===== config.mk =====
export PLATFORM = ihp-sg13g2
export DESIGN_NAME = id_stage_pipe_flat
export DESIGN_NICKNAME = d
export VERILOG_FILES = /design/src/rtl/id_stage_pipe_if.sv /design/src/rtl/id_stage_pipe.sv /design/src/flat_wrapper.sv
export SDC_FILE = /design/constraint.sdc
export NUM_CORES = 2
export LEC_CHECK = 0
export ABC_AREA = 0
export BUFFER_PORTS_ARGS = -buffer_cell sg13g2_buf_2
export CAP_MARGIN = 20
export CORE_UTILIZATION = 62
export DETAILED_ROUTE_END_ITERATION = 8
export PLACE_DENSITY = 0.83
export SYNTH_ARGS = -nofsm -noshare
export SYNTH_HDL_FRONTEND = slang
export SYNTH_SLANG_ARGS = --single-unit

===== constraint.sdc =====
create_clock -name clk -period 2.1 [get_ports clk]
set_input_delay 0.42 -clock clk [delete_from_list [all_inputs] [get_ports clk]]
set_output_delay 0.42 -clock clk [all_outputs]
set_load 0.1 [all_outputs]

===== src/rtl/id_stage_pipe_if.sv =====
// Decode-stage bundle: fetch handshake, writeback port, EX hazard info and the
// registered ID/EX payload. The stage itself connects through the slave modport.
interface id_stage_pipe_if #(
    parameter int DATA_W = 32,
    parameter int INST_W = 32,
    parameter int REG_AW = 5,
    parameter int CNT_W  = 16
);
    logic [INST_W-1:0] iIR;
    logic              iValid;
    logic              oReady;
    logic              iR2Select;
    logic [1:0]        iSignExtCtrl;
    logic              iFlush;
    logic              rf_we;
    logic [REG_AW-1:0] WAddr;
    logic [DATA_W-1:0] WData;
    logic              iExLoad;
    logic [REG_AW-1:0] iExRd;
    logic              oValid;
    logic              iReady;
    logic [REG_AW-1:0] woRdsAddr;
    logic [REG_AW-1:0] woRs1Addr;
    logic [REG_AW-1:0] woRs2Addr;
    logic [DATA_W-1:0] woOP1;
    logic [DATA_W-1:0] woOP2;
    logic [DATA_W-1:0] woIMM;
    logic [CNT_W-1:0]  oStallCnt;

    modport slave (
        input  iIR, iValid, iR2Select, iSignExtCtrl, iFlush,
               rf_we, WAddr, WData, iExLoad, iExRd, iReady,
        output oReady, oValid, woRdsAddr, woRs1Addr, woRs2Addr,
               woOP1, woOP2, woIMM, oStallCnt
    );

    modport master (
        output iIR, iValid, iR2Select, iSignExtCtrl, iFlush,
               rf_we, WAddr, WData, iExLoad, iExRd, iReady,
        input  oReady, oValid, woRdsAddr, woRs1Addr, woRs2Addr,
               woOP1, woOP2, woIMM, oStallCnt
    );
endinterface


===== src/rtl/id_stage_pipe.sv =====
// Decode stage: register file with write-first bypass, immediate extension and
// an ID/EX register with valid/ready handshake, flush and load-use stalling.
module id_stage_pipe #(
    parameter int DATA_W = 32,
    parameter int INST_W = 32,
    parameter int REG_AW = 5,
    parameter int IMM_W  = 17,
    parameter int CNT_W  = 16
) (
    input  logic           clk,
    input  logic           reset,
    id_stage_pipe_if.slave bus
);
    localparam int NREGS = 2**REG_AW;

    logic [DATA_W-1:0] r_rf [NREGS];
    logic              r_valid;
    logic [REG_AW-1:0] r_rd, r_rs1, r_rs2;
    logic [DATA_W-1:0] r_op1, r_op2, r_imm;
    logic [CNT_W-1:0]  r_cnt;

    logic [REG_AW-1:0] w_rd, w_rs1, w_rs2f, w_ra2;
    logic [IMM_W-1:0]  w_imm_raw;
    logic [DATA_W-1:0] w_imm, w_op1, w_op2;
    logic              w_wr, w_hz, w_adv;
    logic              w_unused;

    assign w_rd      = bus.iIR[22 +: REG_AW];
    assign w_rs1     = bus.iIR[17 +: REG_AW];
    assign w_rs2f    = bus.iIR[11 +: REG_AW];
    assign w_ra2     = bus.iR2Select ? w_rd : w_rs2f;
    assign w_imm_raw = bus.iIR[IMM_W-1:0];
    assign w_unused  = ^bus.iIR[INST_W-1:27];

    // r0 is never written, so it stays at its reset value of zero
    assign w_wr = bus.rf_we && (bus.WAddr != '0);

    always_ff @(posedge clk or negedge reset) begin
        if (!reset) begin
            for (int i = 0; i < NREGS; i++) r_rf[i] <= '0;
        end else if (w_wr) begin
            r_rf[bus.WAddr] <= bus.WData;
        end
    end

    always_comb begin
        w_op1 = (w_rs1 == '0) ? '0 : r_rf[w_rs1];
        w_op2 = (w_ra2 == '0) ? '0 : r_rf[w_ra2];
        if (w_wr && bus.WAddr == w_rs1) w_op1 = bus.WData;
        if (w_wr && bus.WAddr == w_ra2) w_op2 = bus.WData;
    end

    always_comb begin
        w_imm = '0;
        case (bus.iSignExtCtrl)
            2'b00:   w_imm = DATA_W'(w_imm_raw);
            2'b01:   w_imm = DATA_W'($signed(w_imm_raw));
            2'b10:   w_imm = DATA_W'($signed(w_imm_raw[15:0]));
            default: w_imm = DATA_W'({w_imm_raw[15:0], 16'b0});
        endcase
    end

    assign w_hz  = bus.iValid && bus.iExLoad && (bus.iExRd != '0) &&
                   ((bus.iExRd == w_rs1) || (bus.iExRd == w_ra2));
    assign w_adv = !r_valid || bus.iReady;

    always_ff @(posedge clk or negedge reset) begin
        if (!reset) begin
            r_valid <= 1'b0;
            r_rd    <= '0;
            r_rs1   <= '0;
            r_rs2   <= '0;
            r_op1   <= '0;
            r_op2   <= '0;
            r_imm   <= '0;
            r_cnt   <= '0;
        end else if (bus.iFlush) begin
            r_valid <= 1'b0;
        end else if (w_adv && w_hz) begin
            // bubble: fetch keeps presenting the same instruction
            r_valid <= 1'b0;
            if (r_cnt != '1) r_cnt <= r_cnt + CNT_W'(1);
        end else if (w_adv && bus.iValid) begin
            r_valid <= 1'b1;
            r_rd    <= w_rd;
            r_rs1   <= w_rs1;
            r_rs2   <= w_ra2;
            r_op1   <= w_op1;
            r_op2   <= w_op2;
            r_imm   <= w_imm;
        end else if (w_adv) begin
            r_valid <= 1'b0;
        end
    end

    assign bus.oReady    = w_adv && !w_hz;
    assign bus.oValid    = r_valid;
    assign bus.woRdsAddr = r_rd;
    assign bus.woRs1Addr = r_rs1;
    assign bus.woRs2Addr = r_rs2;
    assign bus.woOP1     = r_op1;
    assign bus.woOP2     = r_op2;
    assign bus.woIMM     = r_imm;
    assign bus.oStallCnt = r_cnt;
endmodule


===== src/flat_wrapper.sv =====
// flat-port wrapper written by rule: the top's interface ports become plain ports
module id_stage_pipe_flat 
#(
    parameter int DATA_W = 32,
    parameter int INST_W = 32,
    parameter int REG_AW = 5,
    parameter int IMM_W  = 17,
    parameter int CNT_W  = 16
)
  (clk, reset, bus_iIR, bus_iValid, bus_iR2Select, bus_iSignExtCtrl, bus_iFlush, bus_rf_we, bus_WAddr, bus_WData, bus_iExLoad, bus_iExRd, bus_iReady, bus_oReady, bus_oValid, bus_woRdsAddr, bus_woRs1Addr, bus_woRs2Addr, bus_woOP1, bus_woOP2, bus_woIMM, bus_oStallCnt);
  id_stage_pipe_if #(.DATA_W(DATA_W), .INST_W(INST_W), .REG_AW(REG_AW), .CNT_W(CNT_W)) bus_i ();
  input  logic clk;
  input  logic reset;
  input wire logic [$bits(bus_i.iIR)-1:0] bus_iIR;
  input wire logic [$bits(bus_i.iValid)-1:0] bus_iValid;
  input wire logic [$bits(bus_i.iR2Select)-1:0] bus_iR2Select;
  input wire logic [$bits(bus_i.iSignExtCtrl)-1:0] bus_iSignExtCtrl;
  input wire logic [$bits(bus_i.iFlush)-1:0] bus_iFlush;
  input wire logic [$bits(bus_i.rf_we)-1:0] bus_rf_we;
  input wire logic [$bits(bus_i.WAddr)-1:0] bus_WAddr;
  input wire logic [$bits(bus_i.WData)-1:0] bus_WData;
  input wire logic [$bits(bus_i.iExLoad)-1:0] bus_iExLoad;
  input wire logic [$bits(bus_i.iExRd)-1:0] bus_iExRd;
  input wire logic [$bits(bus_i.iReady)-1:0] bus_iReady;
  output wire logic [$bits(bus_i.oReady)-1:0] bus_oReady;
  output wire logic [$bits(bus_i.oValid)-1:0] bus_oValid;
  output wire logic [$bits(bus_i.woRdsAddr)-1:0] bus_woRdsAddr;
  output wire logic [$bits(bus_i.woRs1Addr)-1:0] bus_woRs1Addr;
  output wire logic [$bits(bus_i.woRs2Addr)-1:0] bus_woRs2Addr;
  output wire logic [$bits(bus_i.woOP1)-1:0] bus_woOP1;
  output wire logic [$bits(bus_i.woOP2)-1:0] bus_woOP2;
  output wire logic [$bits(bus_i.woIMM)-1:0] bus_woIMM;
  output wire logic [$bits(bus_i.oStallCnt)-1:0] bus_oStallCnt;
  assign bus_i.iIR = bus_iIR;
  assign bus_i.iValid = bus_iValid;
  assign bus_i.iR2Select = bus_iR2Select;
  assign bus_i.iSignExtCtrl = bus_iSignExtCtrl;
  assign bus_i.iFlush = bus_iFlush;
  assign bus_i.rf_we = bus_rf_we;
  assign bus_i.WAddr = bus_WAddr;
  assign bus_i.WData = bus_WData;
  assign bus_i.iExLoad = bus_iExLoad;
  assign bus_i.iExRd = bus_iExRd;
  assign bus_i.iReady = bus_iReady;
  assign bus_oReady = bus_i.oReady;
  assign bus_oValid = bus_i.oValid;
  assign bus_woRdsAddr = bus_i.woRdsAddr;
  assign bus_woRs1Addr = bus_i.woRs1Addr;
  assign bus_woRs2Addr = bus_i.woRs2Addr;
  assign bus_woOP1 = bus_i.woOP1;
  assign bus_woOP2 = bus_i.woOP2;
  assign bus_woIMM = bus_i.woIMM;
  assign bus_oStallCnt = bus_i.oStallCnt;
  id_stage_pipe #(.DATA_W(DATA_W), .INST_W(INST_W), .REG_AW(REG_AW), .IMM_W(IMM_W), .CNT_W(CNT_W)) u_core (.clk(clk), .reset(reset), .bus(bus_i));
endmodule

==> reports/results.ini <==
[outcome]
status = finished, violations left
violations = fanout limit

[routing]
drc = 0
routedWlPerCell_um = 49.7
first_pass_iters = 5
num_vias = 47139
drt-total-wl_mm = 284
drt_iter0_markers = 4712
viasPerCell = 8.24
postRouteAntennaNets = 0

[floorplanning]
start_util_pct = 62.3
die_area_um2 = 208000
taps = 0
rows = 111
die_x_um = 456
die_h_um = 456
coreArea_um2 = 177000
io_pins = 213

[final_layout]
fillers = 6498
finalInstanceArea_um2 = 127000
multi_input_area_um2 = 49000
regArea_um2 = 54900
final_layout_size_suffix_gt1_share_pct = 15.9
syn2layout_area_growth_pct = 15.7
final_cell_count_no_fill = 5719
fin_nets = 5792

[worst_setup_path]
timing.rr.end = u_core.bus.woOP2[25]$_DFFE_PN0P_
reg2reg_depth = 8
cp_max_fo = 8
rr_startpoint = u_core.bus.oValid$_DFFE_PN0P_
crit_path_frequent_cell = o21ai_1
required_ns = 2.39
critPathTopFamily = compound AO/OA/AOI/OAI gates
cp-end-kind = flip-flop
crit_buf_inv = 4
startpoint_type = input pin
endpoint = u_core.bus.woOP2[7]$_DFFE_PN0P_
arrival_ns = 2.18
crit_start = bus_iR2Select
cp_slowest_cell = a22oi_1
crit_cells = 11
r2r_slack_ns = 0.56
critical_path_class = input pin to flip-flop
cp_cell_sequence = buf_2 -> buf_1 -> and2_1 -> a22oi_1 -> nor2_1 -> buf_8 -> buf_1 -> a221oi_1 -> o21ai_1 -> o21ai_1 -> o21ai_1
critPathMaxStageDelay_ns = 0.37

[clocking]
cts_buffers = 189
clock_latency_ns = 0.43
cts_setup_buffers = 0
postCtsResizedCells = 0
cts_tree = done
cts_root_buffer = buf_16
hold_buffers = 0
clk_pin_slew_ns = 0.03
clkSinkCount = 1120
cts_max_level = 5
cts_max_path_buffers = 4

[sta]
rsz0062_at_grt = false
hold-worst-slack_ns = 0.119
report.final.slew_viol_count = 0
max_slew.worst_pin.slew_ns = 0.699
fin_skew_ns = 0.0186
max-slew-margin-rel_pct = 72.1
setup_viol = 0
hold_viol_final = 0
drv_fanout = 1
post-route-period-util_pct = 90.3
timing.final.ws_setup_ns = 0.204
period_needed_ns = 1.90
fmax_mhz = 527

[logic_synthesis]
yosys.area.top_type = dfrbpq_1
ys_seq_area_share_pct = 49.9
yosys_warnings = 1
muxShareOfSynthArea_pct = 32.9
yosys.area_share.simple_pct = 5.13
synth_compound_area_share_pct = 6.06
synth_comb_area_leader = multiplexers
yosys_most_used_dff = dfrbpq_1
netlist_area_um2 = 110000
avgSynthCellArea_um2 = 23.2
synthTopCellsByArea = dfrbpq_1, mux2_1, mux4_1
synth_top_area_share_pct = 49.9
synth-seq-cells = 1120
syn_nets = 4824
syn_inst = 4740
synth_cell_types = 37
synthXorXnorAreaFrac_pct = 0.449

[global_route]
overflow = 0
grt_max_degree = 17
grt_pass1_vias = 45574
grt_usage_pct = 17.0
antenna_found_initial = 2
grt_pass1_wl_mm = 403

[power_and_ir_drop]
seq_power_share_pct = 53.9
p_per_area_nw_per_um2 = 530
switching_share_pct = 21.0
peakVddDrop_v = 0.0165
combPwrFrac_pct = 15.3
p_int_mw = 53.3
p_leak_nw = 4300
clkPwrFrac_pct = 30.8
p_switching_mw = 14.2
power.total_mw = 67.5

[placement]
dpl_cell_area_um2 = 118000
placed_cells = 5517
routabilityCongestion = 0.523
portBuffers = 207
place_ws_ns = -0.109
dp.final_hpwl_mm = 209

[flow_run]
cap_violations = 0

[hold_path]
worstHoldStart = bus_iFlush
hold_path_class = input pin to flip-flop

-- cell type report --
class / instances / share of cell area, %
multi-input combinational: 2984 / 38.5
timing repair buffer: 1355 / 11.0
clock buffer: 201 / 7.16
inverter: 58 / 0.249
antenna: 1 / 0.00428
sequential: 1120 / 43.1
-- per-layer routing --
metal / vias up / track usage (%) / routed length, um
Metal4: 75 / 2.36 / 28300
Metal5: - / 0.0374 / 696
Metal2: 23074 / 41.0 / 133000
Metal1: 20746 / - / -
Metal3: 3244 / 26.3 / 122000
-- worst register-to-register path, stage by stage (launching register included) --
cell      delay (ns)
dfrbpq_1        0.17
nand2b_1        0.08
nand3b_1        0.13
a221oi_1        0.20
buf_4           0.26
buf_4           0.14
buf_1           0.22
nand3_1         0.15
nand3_1         0.07
-- per-stage QoR --
stage / setup TNS (ns) / util, %
floorplan: 0 / -
global placement: -0.318 / 66.9
finish: 0 / 72.1
CTS: 0 / 72.1
global route: 0 / 72.1
detailed placement: -1.03 / 66.9
-- worst min path at each step --
stage	to	depth (start not counted)
after floorplan	u_core.r_rf[341]$_DFFE_PN0P_	1
after global placement	u_core.bus.woRs1Addr[4]$_DFFE_PN0P_	2
after detailed placement	u_core.bus.woOP1[22]$_DFFE_PN0P_	2
after CTS	u_core.bus.oValid$_DFFE_PN0P_	2
after global routing	u_core.bus.oValid$_DFFE_PN0P_	2
final	u_core.bus.oValid$_DFFE_PN0P_	2
-- cells in the final DEF, fill, tap and decap left out, types with 2 or more instances in the layout --
master / instances
mux2_1: 1330
dfrbpq_1: 1120
buf_1: 657
buf_2: 432
mux4_1: 316
o21ai_1: 247
buf_16: 206
a21oi_1: 174
nor2_1: 170
a22oi_1: 156
buf_8: 141
nand2_1: 132
buf_4: 120
nand3_1: 103
a221oi_1: 68
nand2b_1: 59
inv_1: 57
nor3_1: 39
or2_1: 31
xnor2_1: 23
nand4_1: 22
and3_1: 18
or3_1: 16
nand3b_1: 14
nor2b_1: 14
a21o_1: 12
xor2_1: 11
and3_2: 6
or4_1: 6
and2_1: 5
nor4_1: 3
and4_1: 3
nor3_2: 2
nor4_2: 2
-- power groups by stage --
stage	logic, mW	registers (mW)	clock network (mW)
after floorplan	6.12	37.0	0
after global placement	9.82	36.2	0
after detailed placement	10.0	36.4	0
after CTS	10.2	36.3	20.6
after global routing	10.8	36.6	21.3
final	10.3	36.4	20.8
-- kinds of logic after synthesis --
| group | Yosys count |
|---|---|
| buffers and inverters | 636 |
| AOI/OAI and AO/OA | 658 |
| and+or+nand+nor | 646 |
| xor gates and xnor gates | 34 |
| DFF | 1120 |
| muxes | 1646 |
-- flip-flops by register name (all words and copies together), names as in the netlist --
register / cells
u_core.bus.woRs1Addr: 5
u_core.r_rf: 992
u_core.bus.woOP1: 32
u_core.bus.oStallCnt: 16
u_core.bus.woRdsAddr: 5
u_core.bus.woIMM: 32
u_core.bus.woOP2: 32
u_core.bus.oValid: 1
u_core.bus.woRs2Addr: 5
-- cell usage after synthesis, drive strengths merged (22+ instances only) --
| cell type | instances |
|---|---|
| dfrbpq | 1120 |
| xnor2 | 23 |
| mux4 | 316 |
| buf | 578 |
| nand3 | 103 |
| and3 | 24 |
| nand2 | 132 |
| inv | 58 |
| nor3 | 41 |
| nand4 | 22 |
| a221oi | 68 |
| or2 | 31 |
| nand2b | 59 |
| mux2 | 1330 |
| a21oi | 175 |
| o21ai | 247 |
| nor2 | 171 |
| a22oi | 156 |
Power figures use the tool's default switching activity.
